**config.mk**
```make
export PLATFORM = ihp-sg13g2
export DESIGN_NAME = car_light_seq
export DESIGN_NICKNAME = d
export VERILOG_FILES = /design/src/rtl/car_light_pkg.sv /design/src/rtl/car_light_tick.sv /design/src/rtl/car_light_seq.sv
export SDC_FILE = /design/constraint.sdc
export NUM_CORES = 1
export LEC_CHECK = 0
export BUFFER_PORTS_ARGS = -buffer_cell sg13g2_buf_2
export CORE_UTILIZATION = 35
export DETAILED_ROUTE_END_ITERATION = 6
export GPL_TIMING_DRIVEN = 0
export PLACE_DENSITY = 0.54
export SKIP_LAST_GASP = 1
export SYNTH_ARGS = -nofsm -noshare
export SYNTH_HDL_FRONTEND = slang
export SYNTH_SLANG_ARGS = --single-unit
export TNS_END_PERCENT = 20
```
**constraint.sdc**
```tcl
create_clock -name clk -period 2.8 [get_ports clk]
set_input_delay 0.56 -clock clk [delete_from_list [all_inputs] [get_ports clk]]
set_output_delay 0.56 -clock clk [all_outputs]
set_load 0.02 [all_outputs]
```
**src/rtl/car_light_pkg.sv**
```systemverilog
// Shared types and constants for the car-light turn-signal sequencer.
package car_light_pkg;

  typedef enum logic [1:0] {
    ModeIdle   = 2'd0,
    ModeLeft   = 2'd1,
    ModeRight  = 2'd2,
    ModeHazard = 2'd3
  } car_mode_t;

  localparam int unsigned CS_LEFT   = 0;
  localparam int unsigned CS_RIGHT  = 1;
  localparam int unsigned CS_BRAKE  = 2;
  localparam int unsigned CS_HAZARD = 3;

  localparam logic [2:0] RGB_OFF    = 3'b111;
  localparam logic [2:0] RGB_RED    = 3'b011;
  localparam logic [2:0] RGB_YELLOW = 3'b001;

  // Both turn switches together are treated as a hazard request.
  function automatic car_mode_t decode_mode(input logic [3:0] cs);
    if (cs[CS_HAZARD] || (cs[CS_LEFT] && cs[CS_RIGHT])) return ModeHazard;
    if (cs[CS_LEFT])  return ModeLeft;
    if (cs[CS_RIGHT]) return ModeRight;
    return ModeIdle;
  endfunction

endpackage

```
**src/rtl/car_light_tick.sv**
```systemverilog
// Free-running prescaler: one-cycle tick every DIV cycles, restartable via clr.
module car_light_tick #(
  parameter int unsigned DIV = 10
) (
  input  logic clk,
  input  logic rst,
  input  logic clr,
  output logic tick
);

  localparam int unsigned CW = (DIV > 2) ? $clog2(DIV) : 1;
  localparam logic [CW-1:0] LAST = CW'(DIV - 1);

  logic [CW-1:0] count_q, count_d;

  assign tick = (count_q == LAST);

  always_comb begin
    count_d = count_q + 1'b1;
    if (clr || tick) count_d = '0;
  end

  always_ff @(posedge clk) begin
    if (rst) count_q <= '0;
    else     count_q <= count_d;
  end

endmodule

```
**src/rtl/car_light_seq.sv**
```systemverilog
// Turn-signal sequencer: synchronises switches, decodes mode, sweeps the LED bar
// and drives the RGB indicators. All outputs are registered.
module car_light_seq
  import car_light_pkg::*;
#(
  parameter int unsigned N_LED   = 8,
  parameter int unsigned CLK_HZ  = 50_000_000,
  parameter int unsigned STEP_HZ = 4
) (
  input  logic             clk,
  input  logic             rst,
  input  logic [3:0]       car_status,
  output logic [N_LED-1:0] status_led_n,
  output logic [2:0]       rgb_led_1_n,
  output logic [2:0]       rgb_led_2_n,
  output logic [1:0]       mode
);

  localparam int unsigned H   = N_LED / 2;
  localparam int unsigned DIV = CLK_HZ / STEP_HZ;
  localparam int unsigned KW  = $clog2(H + 1);
  localparam logic [KW-1:0] KMAX = KW'(H);

  logic [3:0]       cs_meta_q, cs_q;
  car_mode_t        state_q, state_d;
  logic [KW-1:0]    k_q, k_d;
  logic             phase_q, phase_d;
  logic             changed, tick;
  logic [N_LED-1:0] led_n_q, led_n_d;
  logic [N_LED-1:0] ones_k;
  logic [2:0]       rgb1_q, rgb1_d, rgb2_q, rgb2_d;
  logic             left_on, right_on;

  car_light_tick #(
    .DIV (DIV)
  ) u_tick (
    .clk  (clk),
    .rst  (rst),
    .clr  (changed),
    .tick (tick)
  );

  // A mode change wins over a coincident tick.
  always_comb begin
    state_d = decode_mode(cs_q);
    changed = (state_d != state_q);
    k_d     = k_q;
    phase_d = phase_q;
    if (changed) begin
      k_d     = '0;
      phase_d = 1'b0;
    end else if (tick) begin
      case (state_q)
        ModeLeft, ModeRight: k_d = (k_q == KMAX) ? '0 : k_q + 1'b1;
        ModeHazard:          phase_d = ~phase_q;
        default: ;
      endcase
    end
  end

  // Outputs are derived from next-state so they land with the mode register.
  always_comb begin
    led_n_d  = '1;
    left_on  = 1'b0;
    right_on = 1'b0;
    ones_k   = ~({N_LED{1'b1}} << k_d);
    case (state_d)
      ModeLeft: begin
        led_n_d = ~(ones_k << H);
        left_on = (k_d != '0);
      end
      ModeRight: begin
        led_n_d  = ~(ones_k << (H - 32'(k_d)));
        right_on = (k_d != '0);
      end
      ModeHazard: begin
        led_n_d  = phase_d ? '0 : '1;
        left_on  = phase_d;
        right_on = phase_d;
      end
      default: ;
    endcase
    if (cs_q[CS_BRAKE]) begin
      rgb1_d = RGB_RED;
      rgb2_d = RGB_RED;
    end else begin
      rgb1_d = left_on  ? RGB_YELLOW : RGB_OFF;
      rgb2_d = right_on ? RGB_YELLOW : RGB_OFF;
    end
  end

  always_ff @(posedge clk) begin
    if (rst) begin
      cs_meta_q <= '0;
      cs_q      <= '0;
      state_q   <= ModeIdle;
      k_q       <= '0;
      phase_q   <= 1'b0;
      led_n_q   <= '1;
      rgb1_q    <= RGB_OFF;
      rgb2_q    <= RGB_OFF;
    end else begin
      cs_meta_q <= car_status;
      cs_q      <= cs_meta_q;
      state_q   <= state_d;
      k_q       <= k_d;
      phase_q   <= phase_d;
      led_n_q   <= led_n_d;
      rgb1_q    <= rgb1_d;
      rgb2_q    <= rgb2_d;
    end
  end

  assign status_led_n = led_n_q;
  assign rgb_led_1_n  = rgb1_q;
  assign rgb_led_2_n  = rgb2_q;
  assign mode         = state_q;

endmodule

```
==> key figures, run 1 <==
Cells and area
  – Layout fillers: 777
  – Ratio of cells with drive above 1 in the final layout: a little under a tenth
  – Area added between synthesis and finish: 17.3%
  – Area of combinational cells with multiple inputs: ~1800 µm²
  – Most common cell after layout, fill and taps aside: sg13g2_tiehi
  – Final Cell Area: 5140 µm²
  – Storage cell area: 2450 µm²
  – Antenna diode count: 0
  – Layout net count: approximately 340
  – Highest-count cells in the layout ignoring fill and taps: sg13g2_tiehi, sg13g2_dfrbpq_1, sg13g2_nor2_1, sg13g2_xnor2_1, sg13g2_buf_2

Flow run
  – Max-cap violations: 0

Logic synthesis
  – Seq/Total Area, Yosys: 55.9%
  – Number of warnings reported in the yosys synthesis log: 1
  – Number of cells produced by synthesis: 248
  – Number of flip-flops and latches in the synthesized netlist: 50
  – Top cells by area, synth: sg13g2_dfrbpq_1, sg13g2_xnor2_1, sg13g2_nor2_1
  – Syn_area_per_cell: between 15 and 20 µm²
  – Number of library cell types mapped by synthesis: 27
  – Post-synth top area share: 55.9%
  – Total standard cell area after synthesis: 4380 µm²
  – Library cell with the largest summed area after synthesis: sg13g2_dfrbpq_1

CTS
  – Clock tree from TritonCTS: done
  – Number of CTS-inserted buffers: 9
  – Clock input transition at the sequential cells of the worst setup and hold paths: 0.05 ns
  – Quantity of hold-fixing buffers added after cts: 0
  – Resized cells post-CTS: 0
  – Source-to-sink clock delay at the later pin of the worst-skew pair: 0.23 ns
  – Number of buffers between clock root and the deepest sink: 2
  – H-tree depth: 3
  – TritonCTS Sinks: 50
  – Post-CTS setup buffer count: 0
  – Root buffer cell: sg13g2_buf_4

Place
  – Final weighted congestion in routability-driven placement: ~0.45
  – Port Buffer Count: 19
  – Total half-perimeter wirelength after legalization and detailed placement: 4800 µm
  – Standard cell area after detailed placement: 4980 µm²

Critical path
  – FF-to-FF setup slack: just over 0.8 ns
  – Critical path startpoint category: flip-flop
  – Max incr delay on CP: 0.45 ns
  – Critical path cell sequence: and4_2 -> nand4_1 -> nor4_2 -> nand4_1 -> nor3_1 -> xnor2_1 -> nor2_1
  – Largest fanout on the critical path: 7
  – Crit path arrival time: approximately 2.1 ns
  – Required @ worst endpoint: 2.91 ns
  – Worst R2R Path Depth: 7
  – Destination of the worst register-to-register timing path: u_tick.count_q[22]$_SDFF_PP0_
  – Worst-path cell with the longest stage delay: sg13g2_nand4_1
  – Type of the worst setup path: reg2reg
  – Most frequent cell on the critical path: sg13g2_nand4_1
  – Start of the worst register-to-register path: u_tick.count_q[0]$_SDFF_PP0_
  – CP endpoint kind: flip-flop

STA
  – Slew Viols, Final: 0
  – Clock skew: between 0.005 and 0.006 ns
  – Transition time at the pin with the least slew margin: 0.407 ns
  – Tightest slew margin relative to the limit: 83.8%
  – Post-route clock period utilization: 70.9%
  – Final critical path time including I/O delays and setup: 1.99 ns
  – TNS Setup: 0 ns
  – Hold violation count in the final report: 0
  – Max-fanout violation count: 0
  – Timing-limited maximum frequency: 504 MHz
  – Number of setup violations in the final report: 0
  – Unrepaired setup endpoints after global routing: false

Power
  – Part of the power in registers: 74.2%
  – Cell Int Power: 1.10 mW
  – Switching Share: 15.1%
  – Cell area power density: 253 nW/µm²
  – Worst vdd rail ir drop: 0.00134 V
  – Net switching power: approximately 0.2 mW
  – Combinational Power Share: 4.4%
  – Leakage power: 452 nW
  – Proportion of power drawn by the clock network: 21.5%

Global route
  – Sum of overflow across all layers after global routing: 0
  – All-layer global routing usage: 4.29%
  – Global-route wire length before repair: ~10000 µm
  – Via count of the first global-routing pass: 1771
  – Pin count of the biggest net entering global routing: 9
  – Initial antenna violation count: 0

Die
  – Number of top-level pins: 22
  – Std-Cell Rows: 29
  – Floorplan core area: 12200 µm²
  – Starting utilization of the core area: 35.9%
  – TAP cells: 0
  – Die area: 21600 µm²
  – Die width: 147 µm
  – Floorplan die height: 147 µm

Outcome
  – Outcome: finished, final reports clean

Drt
  – Wire length per cell after detailed routing: 18.5 µm
  – Iteration count of the initial detailed-routing pass: 4
  – Sum of routed wire length over all layers: about 6300 µm
  – Remaining design rule violation count: 0
  – Post-detailed-route via-to-cell ratio: 5.08
  – Count of nets left with antenna violations after detail routing: 0
  – Via count of the routed design: about 1.7k
  – Starting DRT DRC Count: 62

Hold path
  – Depth of the worst hold-timing path: 1
  – WHS Endpoint: cs_q[0]$_SDFF_PP0_
  – Class of the tightest hold or removal check: reg2reg
  – Hold_sp: cs_meta_q[0]$_SDFF_PP0_
state kept, by name (all words and copies together), names as in the netlist:
register        flops
cs_meta_q           4
phase_q             1
u_tick.count_q     24
status_led_n        8
rgb_led_1_n         2
k_q                 3
mode                2
rgb_led_2_n         2
cs_q                4
through the flow:
step,utilization (%),std cells,worst slack (ns),hold slack (ns),power (mW)
global route,42.1,340,0.571,0.268,1.35
detailed placement,40.8,325,0.796,0.248,1.03
finish,42.1,340,0.814,0.261,1.30
floorplan,-,299,1.14,0.246,1.01
global placement,40.3,318,0.818,0.247,1.03
CTS,42.1,340,0.775,0.262,1.32
critical path: cells and delay by family, from the launching register on:
kind	cells	cell delay, ns
DFF	1	0.23
xor gates and xnor gates	1	0.13
and+or+nand+nor	6	1.52
worst max path at each step:
stage	from	end	slack (ns)	depth (start not counted)
final	u_tick.count_q[0]$_SDFF_PP0_	u_tick.count_q[22]$_SDFF_PP0_	0.81	7
after global routing	u_tick.count_q[0]$_SDFF_PP0_	u_tick.count_q[22]$_SDFF_PP0_	0.57	7
after CTS	u_tick.count_q[0]$_SDFF_PP0_	u_tick.count_q[22]$_SDFF_PP0_	0.77	7
after detailed placement	u_tick.count_q[0]$_SDFF_PP0_	u_tick.count_q[22]$_SDFF_PP0_	0.80	7
after global placement	u_tick.count_q[0]$_SDFF_PP0_	u_tick.count_q[22]$_SDFF_PP0_	0.82	7
after floorplan	u_tick.count_q[0]$_SDFF_PP0_	u_tick.count_q[20]$_SDFF_PP0_	1.14	7
final cells by class:
class / count / share of cell area, %
tie: 52 / 7.34
clock inverter: 6 / 0.636
buffer: 8 / 1.13
timing repair buffer: 26 / 4.34
sequential: 50 / 47.7
inverter: 9 / 0.953
multi-input combinational: 180 / 35.4
clock buffer: 9 / 2.54
layer usage:
metal	GRT usage, %	wire length [µm]	share of wire [%]
Metal2	10.8	3470	55
Metal3	6.84	2740	44
Metal4	0	74	1.2
Metal5	0	0	0
logic make-up after synthesis:
logic type      Yosys count  synth area share [%]
mux                       1                 0.414
xor+xnor                 31                  10.3
flops                    50                  55.9
simple gates            121                  24.8
other cells               1                 0.166
compound gates           27                  6.04
buf+inv                  17                  2.44
Yosys cell counts (all sizes together):
cell type	number
o21ai	11
a21o	3
or4	1
mux2	1
or3	1
a221oi	1
inv	9
nand2b	6
xnor2	20
nand3	10
nand4	5
buf	8
and2	8
a22oi	2
xor2	11
nand3b	2
and4	2
nor2b	15
nor4	3
dfrbpq	50
nor2	39
nand2	16
nor3	10
and3	3
a21oi	10
tiehi	1
power groups by stage:
stage | logic (mW) | clock network (mW) | registers, mW
4_1_cts | 0.0574 | 0.297 | 0.963
2_1_floorplan | 0.0343 | 0 | 0.980
3_5_place_dp | 0.0572 | 0 | 0.977
5_1_grt | 0.0652 | 0.323 | 0.963
3_3_place_gp | 0.0547 | 0 | 0.976
6_report | 0.0572 | 0.279 | 0.964
Note: power is estimated with default switching activity, not from simulation.
==> run 2: changes to the inputs <==
- PLACE_DENSITY: 0.54 -> 0.56
- clock period: 2.8 -> 1.61 ns (I/O delays scaled with it)
==> run 2 against run 1 <==
- register-to-register slack got worse by 0.77 ns
- critical endpoint is now rgb_led_1_n[2]$_SDFF_PP1_
- global-route usage increased by 0.14 points
- highest routed layer unchanged
- routed wire length increased by 2.6%
- maximum frequency increased by 27%
- worst setup slack got worse by 0.77 ns
==> key figures, run 2 (synthesis gave the netlist of run 1 again) <==
Outcome
  – Outcome: finished, final reports clean

Critical path
  – Crit path arrival time: about 1.7 ns
  – Critical path startpoint category: flip-flop
  – Largest fanout on the critical path: 5
  – Type of the worst setup path: reg2reg
  – Required @ worst endpoint: 1.73 ns
  – CP endpoint kind: flip-flop

Global route
  – Pin count of the biggest net entering global routing: 9
  – Initial antenna violation count: 0
  – Routing usage on Metal3: 6.81%
  – All-layer global routing usage: approximately 4.4%
  – Sum of overflow across all layers after global routing: 0
  – Via count of the first global-routing pass: 1840
  – Global-route layer with the greatest usage: Metal2
  – Metal4 routing resource usage after global routing: 0%
  – Global-route wire length before repair: 10700 µm
  – Global Route Metal2 Usage: 11.5%

STA
  – Post-route clock period utilization: 97.2%
  – Smallest setup slack after layout: 0.0455 ns
  – Tightest slew margin relative to the limit: approximately nine tenths
  – Clock skew: about 0.006 ns
  – Final critical path time including I/O delays and setup: 1.56 ns
  – Unrepaired setup endpoints after global routing: true
  – Worst hold slack: 0.232 ns
  – Hold violation count in the final report: 0
  – TNS Setup: 0 ns
  – Transition time at the pin with the least slew margin: 0.235 ns
  – Slew Viols, Final: 0
  – Number of setup violations in the final report: 0
  – Max-fanout violation count: 0
  – Timing-limited maximum frequency: 639 MHz

Place
  – Final weighted congestion in routability-driven placement: between 0.4 and 0.5
  – Port Buffer Count: 19
  – Standard cell area after detailed placement: between 4000 and 5000 µm²
  – Total half-perimeter wirelength after legalization and detailed placement: 4780 µm
  – Setup slack at placement: -0.334 ns
  – Cell count after placement: approximately 330

CTS
  – Number of CTS-inserted buffers: 9
  – Clock input transition at the sequential cells of the worst setup and hold paths: 0.05 ns
  – TritonCTS Sinks: 50
  – H-tree depth: 3
  – Quantity of hold-fixing buffers added after cts: 0
  – Source-to-sink clock delay at the later pin of the worst-skew pair: 0.24 ns
  – Number of buffers between clock root and the deepest sink: 2
  – Clock tree from TritonCTS: done
  – Root buffer cell: sg13g2_buf_4

Cells and area
  – Non-filler instance count after layout: 354
  – Largest register FFs: 24
  – Area added between synthesis and finish: 20.8%
  – Ratio of cells with drive above 1 in the final layout: around 13%
  – Highest-count cells in the layout ignoring fill and taps: sg13g2_tiehi, sg13g2_dfrbpq_1, sg13g2_nor2_1, sg13g2_buf_1, sg13g2_buf_2
  – Most common cell after layout, fill and taps aside: sg13g2_tiehi
  – Antenna diode count: 0
  – Register with the most flip-flops: u_tick.count_q
  – Final Cell Area: 5290 µm²
  – Layout net count: approximately 360

Power
  – Proportion of power drawn by the clock network: 21.7%
  – Net switching power: 0.346 mW
  – Combinational Power Share: 4.6%
  – Part of the power in registers: 73.8%
  – Leakage power: 446 nW
  – Cell area power density: 430 nW/µm²
  – Worst vdd rail ir drop: 0.00492 V
  – Switching Share: between 15 and 20%
  – Cell Int Power: 1.93 mW

Drt
  – Iteration count of the initial detailed-routing pass: 4
  – Starting DRT DRC Count: roughly 120
  – Wire length per cell after detailed routing: 18.2 µm
  – Via count of the routed design: 1772
  – Sum of routed wire length over all layers: 6440 µm
  – Remaining design rule violation count: 0
  – Post-detailed-route via-to-cell ratio: between 5 and 6
  – Count of nets left with antenna violations after detail routing: 0

Hold path
  – Class of the tightest hold or removal check: in2reg

Die
  – Number of top-level pins: 22
  – Starting utilization of the core area: a little over a third
  – Die width: 147 µm
  – Std-Cell Rows: 29
  – Die area: approximately 22000 µm²
  – Floorplan core area: around 12000 µm²
  – TAP cells: 0
  – Floorplan die height: 147 µm

Flow run
  – Max-cap violations: 0
run 2: changes by cell type in the layout (fill, tap and decap cells not counted), sizes merged:
cell	change
buf	+14
run 2: worst max-delay path, stage by stage (launching register included):
cell,delay [ns]
sg13g2_dfrbpq_2,0.21
sg13g2_and4_2,0.23
sg13g2_nand4_1,0.12
sg13g2_buf_2,0.12
sg13g2_nor4_2,0.13
sg13g2_buf_2,0.13
sg13g2_xnor2_1,0.07
sg13g2_a221oi_1,0.15
sg13g2_buf_2,0.14
sg13g2_nand2_2,0.05
sg13g2_a21o_1,0.10
run 2: layout make-up:
| class | count | area (µm²) |
|---|---|---|
| Timing Repair Buffer | 39 | 337 |
| Tie cell | 52 | 377 |
| Inverter | 9 | 49.0 |
| Clock buffer | 10 | 138 |
| Clock inverter | 6 | 32.7 |
| Multi-Input combinational cell | 180 | 1850 |
| Sequential cell | 50 | 2450 |
| Fill cell | 766 | 6910 |
| Buffer | 8 | 58.1 |
run 2: power groups by stage:
stage / sequential (mW) / clock, mW / combinational, mW
after CTS: 1.68 / 0.519 / 0.100
after global placement: 1.70 / 0 / 0.0950
final: 1.68 / 0.492 / 0.104
after detailed placement: 1.70 / 0 / 0.0997
after global routing: 1.68 / 0.576 / 0.119
after floorplan: 1.70 / 0 / 0.0597
run 2: final timing paths:
check | slack [ns] | to | depth (start not counted) | startpoint
max | 0.05 | rgb_led_1_n[2]$_SDFF_PP1_ | 10 | u_tick.count_q[0]$_SDFF_PP0_
min | 0.23 | cs_meta_q[1]$_SDFF_PP0_ | 2 | car_status[1]
max reg2reg | 0.05 | rgb_led_1_n[2]$_SDFF_PP1_ | 10 | u_tick.count_q[0]$_SDFF_PP0_
min reg2reg | 0.26 | cs_q[3]$_SDFF_PP0_ | 1 | cs_meta_q[3]$_SDFF_PP0_
run 2: layer usage:
layer / wire [µm] / share of wire, % / up-vias
Metal5: 0 / 0 / -
Metal4: 72 / 1.1 / 0
Metal2: 3680 / 57 / 737
Metal3: 2680 / 42 / 16
Metal1: - / - / 1019
run 2: stage by stage:
step | utilization [%] | power, mW
5_1_grt | 43.4 | 2.37
4_1_cts | 42.5 | 2.30
3_5_place_dp | 40.8 | 1.80
6_report | 43.4 | 2.27
2_1_floorplan | - | 1.76
3_3_place_gp | 40.4 | 1.79
run 2: timing repair:
item                                    in CTS  in global routing
gates cloned                                 0                  0
pin swaps                                    3                  6
resized for setup                            0                  9
setup buffers                                4                  9
endpoints found under the setup margin      20                 33
==> run 3: changes to the inputs <==
--- a/config.mk
+++ b/config.mk
@@ -12,2 +12,3 @@
 export PLACE_DENSITY = 0.56
+export REMOVE_ABC_BUFFERS = 1
 export SKIP_LAST_GASP = 1
==> constraint.sdc (replaced) <==
create_clock -name clk -period 1.61 [get_ports clk]
set_input_delay 0.161 -clock clk [delete_from_list [all_inputs] [get_ports clk]]
set_output_delay 0.161 -clock clk [all_outputs]
set_load 0.02 [all_outputs]
==> run 3 against run 2 <==
- the run now ends with setup timing unresolved
- critical path type unchanged
- register-to-register slack worse by 0.06 ns
- die area unchanged
- sequential power about the same
- flip-flop and latch count unchanged
- via count down 0.23%
- non-clock buffer count up 1
- worst setup slack worse by 0.060 ns
- cell area up 0.38%
==> key figures, run 3 (synthesis gave the netlist of run 1 again) <==
Place
  – Port Buffer Count: 19
  – Total half-perimeter wirelength after legalization and detailed placement: approximately 4600 µm
  – Cell count after placement: 321
  – Final weighted congestion in routability-driven placement: ~0.45

Drt
  – Wire length per cell after detailed routing: 17.7 µm
  – Count of nets left with antenna violations after detail routing: 0
  – Remaining design rule violation count: 0
  – Wire length on Metal3: 2640 µm
  – Top routing layer in use: Metal4
  – Post-detailed-route via-to-cell ratio: 4.99
  – Metal2 layer wirelength in the final routing: around 3500 µm
  – Sum of routed wire length over all layers: 6280 µm
  – Starting DRT DRC Count: 111
  – Via count of the routed design: 1768
  – Metal4 WL: 107 µm
  – Iteration count of the initial detailed-routing pass: 4

Global route
  – Initial antenna violation count: 0
  – All-layer global routing usage: 4.28%
  – Global-route wire length before repair: 10400 µm
  – Via count of the first global-routing pass: 1776
  – Sum of overflow across all layers after global routing: 0
  – Pin count of the biggest net entering global routing: 9

Die
  – Die area: 21600 µm²
  – Floorplan core area: between 10000 and 15000 µm²
  – Std-Cell Rows: 29
  – Floorplan die height: 147 µm
  – TAP cells: 0
  – Number of top-level pins: 22
  – Starting utilization of the core area: 35.9%
  – Die width: 147 µm

CTS
  – Source-to-sink clock delay at the later pin of the worst-skew pair: about 0.24 ns
  – Clock tree from TritonCTS: done
  – H-tree depth: 3
  – Number of buffers between clock root and the deepest sink: 2
  – Quantity of hold-fixing buffers added after cts: 0
  – TritonCTS Sinks: 50
  – Clock input transition at the sequential cells of the worst setup and hold paths: about 0.050 ns
  – Root buffer cell: sg13g2_buf_4
  – Number of CTS-inserted buffers: 9

Cells and area
  – Util after Layout: between 40% and 50%
  – Largest register FFs: 24
  – Register with the most flip-flops: u_tick.count_q
  – Antenna diode count: 0
  – Ratio of cells with drive above 1 in the final layout: 14.1%
  – Most common cell after layout, fill and taps aside: sg13g2_tiehi
  – Non-filler instance count after layout: 354
  – Highest-count cells in the layout ignoring fill and taps: sg13g2_tiehi, sg13g2_dfrbpq_1, sg13g2_nor2_1, sg13g2_buf_1, sg13g2_buf_2
  – Layout net count: ~360
  – Area added between synthesis and finish: 21.2%

Critical path
  – Largest fanout on the critical path: 4
  – CP endpoint kind: flip-flop
  – Max incr delay on CP: 0.21 ns
  – Critical path cell sequence: and4_2 -> nand4_1 -> buf_2 -> nor4_2 -> buf_4 -> buf_2 -> or3_1 -> and4_2 -> a21oi_2 -> o21ai_1
  – Crit path arrival time: 1.72 ns
  – Required @ worst endpoint: 1.71 ns
  – Type of the worst setup path: reg2reg
  – Worst-path cell with the longest stage delay: sg13g2_dfrbpq_2
  – Critical path startpoint category: flip-flop

Flow run
  – Max-cap violations: 0

Power
  – Worst vdd rail ir drop: 0.00397 V
  – Cell area power density: 426 nW/µm²
  – Leakage power: around 440 nW

Hold path
  – Class of the tightest hold or removal check: in2reg

STA
  – Worst hold slack: ~0.073 ns
  – Slew Viols, Final: 0
  – Post-route clock period utilization: 101%
  – Tightest slew margin relative to the limit: 89.7%
  – Timing-limited maximum frequency: just over 600 MHz
  – Final critical path time including I/O delays and setup: 1.62 ns
  – Hold violation count in the final report: 0
  – Unrepaired setup endpoints after global routing: true
  – Number of setup violations in the final report: 2
  – Clock skew: roughly 0.0044 ns
  – Transition time at the pin with the least slew margin: ~0.26 ns
  – Smallest setup slack after layout: -0.0143 ns
  – Max-fanout violation count: 0

Outcome
  – Failing checks: setup timing
  – Outcome: complete, but fails checks
-- run 3: power breakdown --
group / switching [mW] / total, mW / internal, mW
sequential: 0.0103 / 1.68 / 1.67
clock: 0.267 / 0.485 / 0.217
combinational: 0.0665 / 0.103 / 0.0363
total: 0.344 / 2.27 / 1.92
-- run 3: worst max-delay path: cells and delay by family (launching register included) --
kind / cells / cell delay [ns]
AO/OA/AOI/OAI: 2 / 0.15
buffers and inverters: 3 / 0.36
flip-flops: 1 / 0.21
AND/OR/NAND/NOR: 5 / 0.79
-- run 3: worst paths after layout --
check	startpoint	end	slack, ns	cells past startpoint
worst min-delay path	car_status[0]	cs_meta_q[0]$_SDFF_PP0_	0.07	2
worst min register to register	cs_meta_q[1]$_SDFF_PP0_	cs_q[1]$_SDFF_PP0_	0.26	1
worst max register to register	u_tick.count_q[1]$_SDFF_PP0_	status_led_n[6]$_SDFF_PP1_	-0.01	10
worst max-delay path	u_tick.count_q[1]$_SDFF_PP0_	status_led_n[6]$_SDFF_PP1_	-0.01	10
-- run 3: layer usage --
layer | GRT usage, % | vias up
Metal1 | - | 1025
Metal2 | 11.0 | 728
Metal3 | 6.64 | 15
Metal4 | 0 | 0
Metal5 | 0 | -
-- run 3: layout make-up --
class | count | area, µm²
fill | 774 | 6890
sequential | 50 | 2450
multi-input combinational | 180 | 1850
timing repair buffer | 48 | 419
tie | 52 | 377
clock buffer | 9 | 131
inverter | 9 | 49.0
clock inverter | 6 | 32.7
-- run 3: metrics by stage --
step	TNS [ns]	cell area, µm²	setup slack [ns]	power, mW
floorplan	-0.302	4690	-0.0535	1.76
global placement	-10.46	4870	-0.376	1.79
detailed placement	-4.04	4950	-0.389	1.80
CTS	-0.799	5180	-0.131	2.29
global route	-2.29	5310	-0.171	2.35
finish	-0.0222	5310	-0.0143	2.27
-- run 3: what timing repair did --
item,CTS,global route
setup buffers,6,12
pin swaps,4,6
resized for setup,1,13
endpoints found under the setup margin,18,36
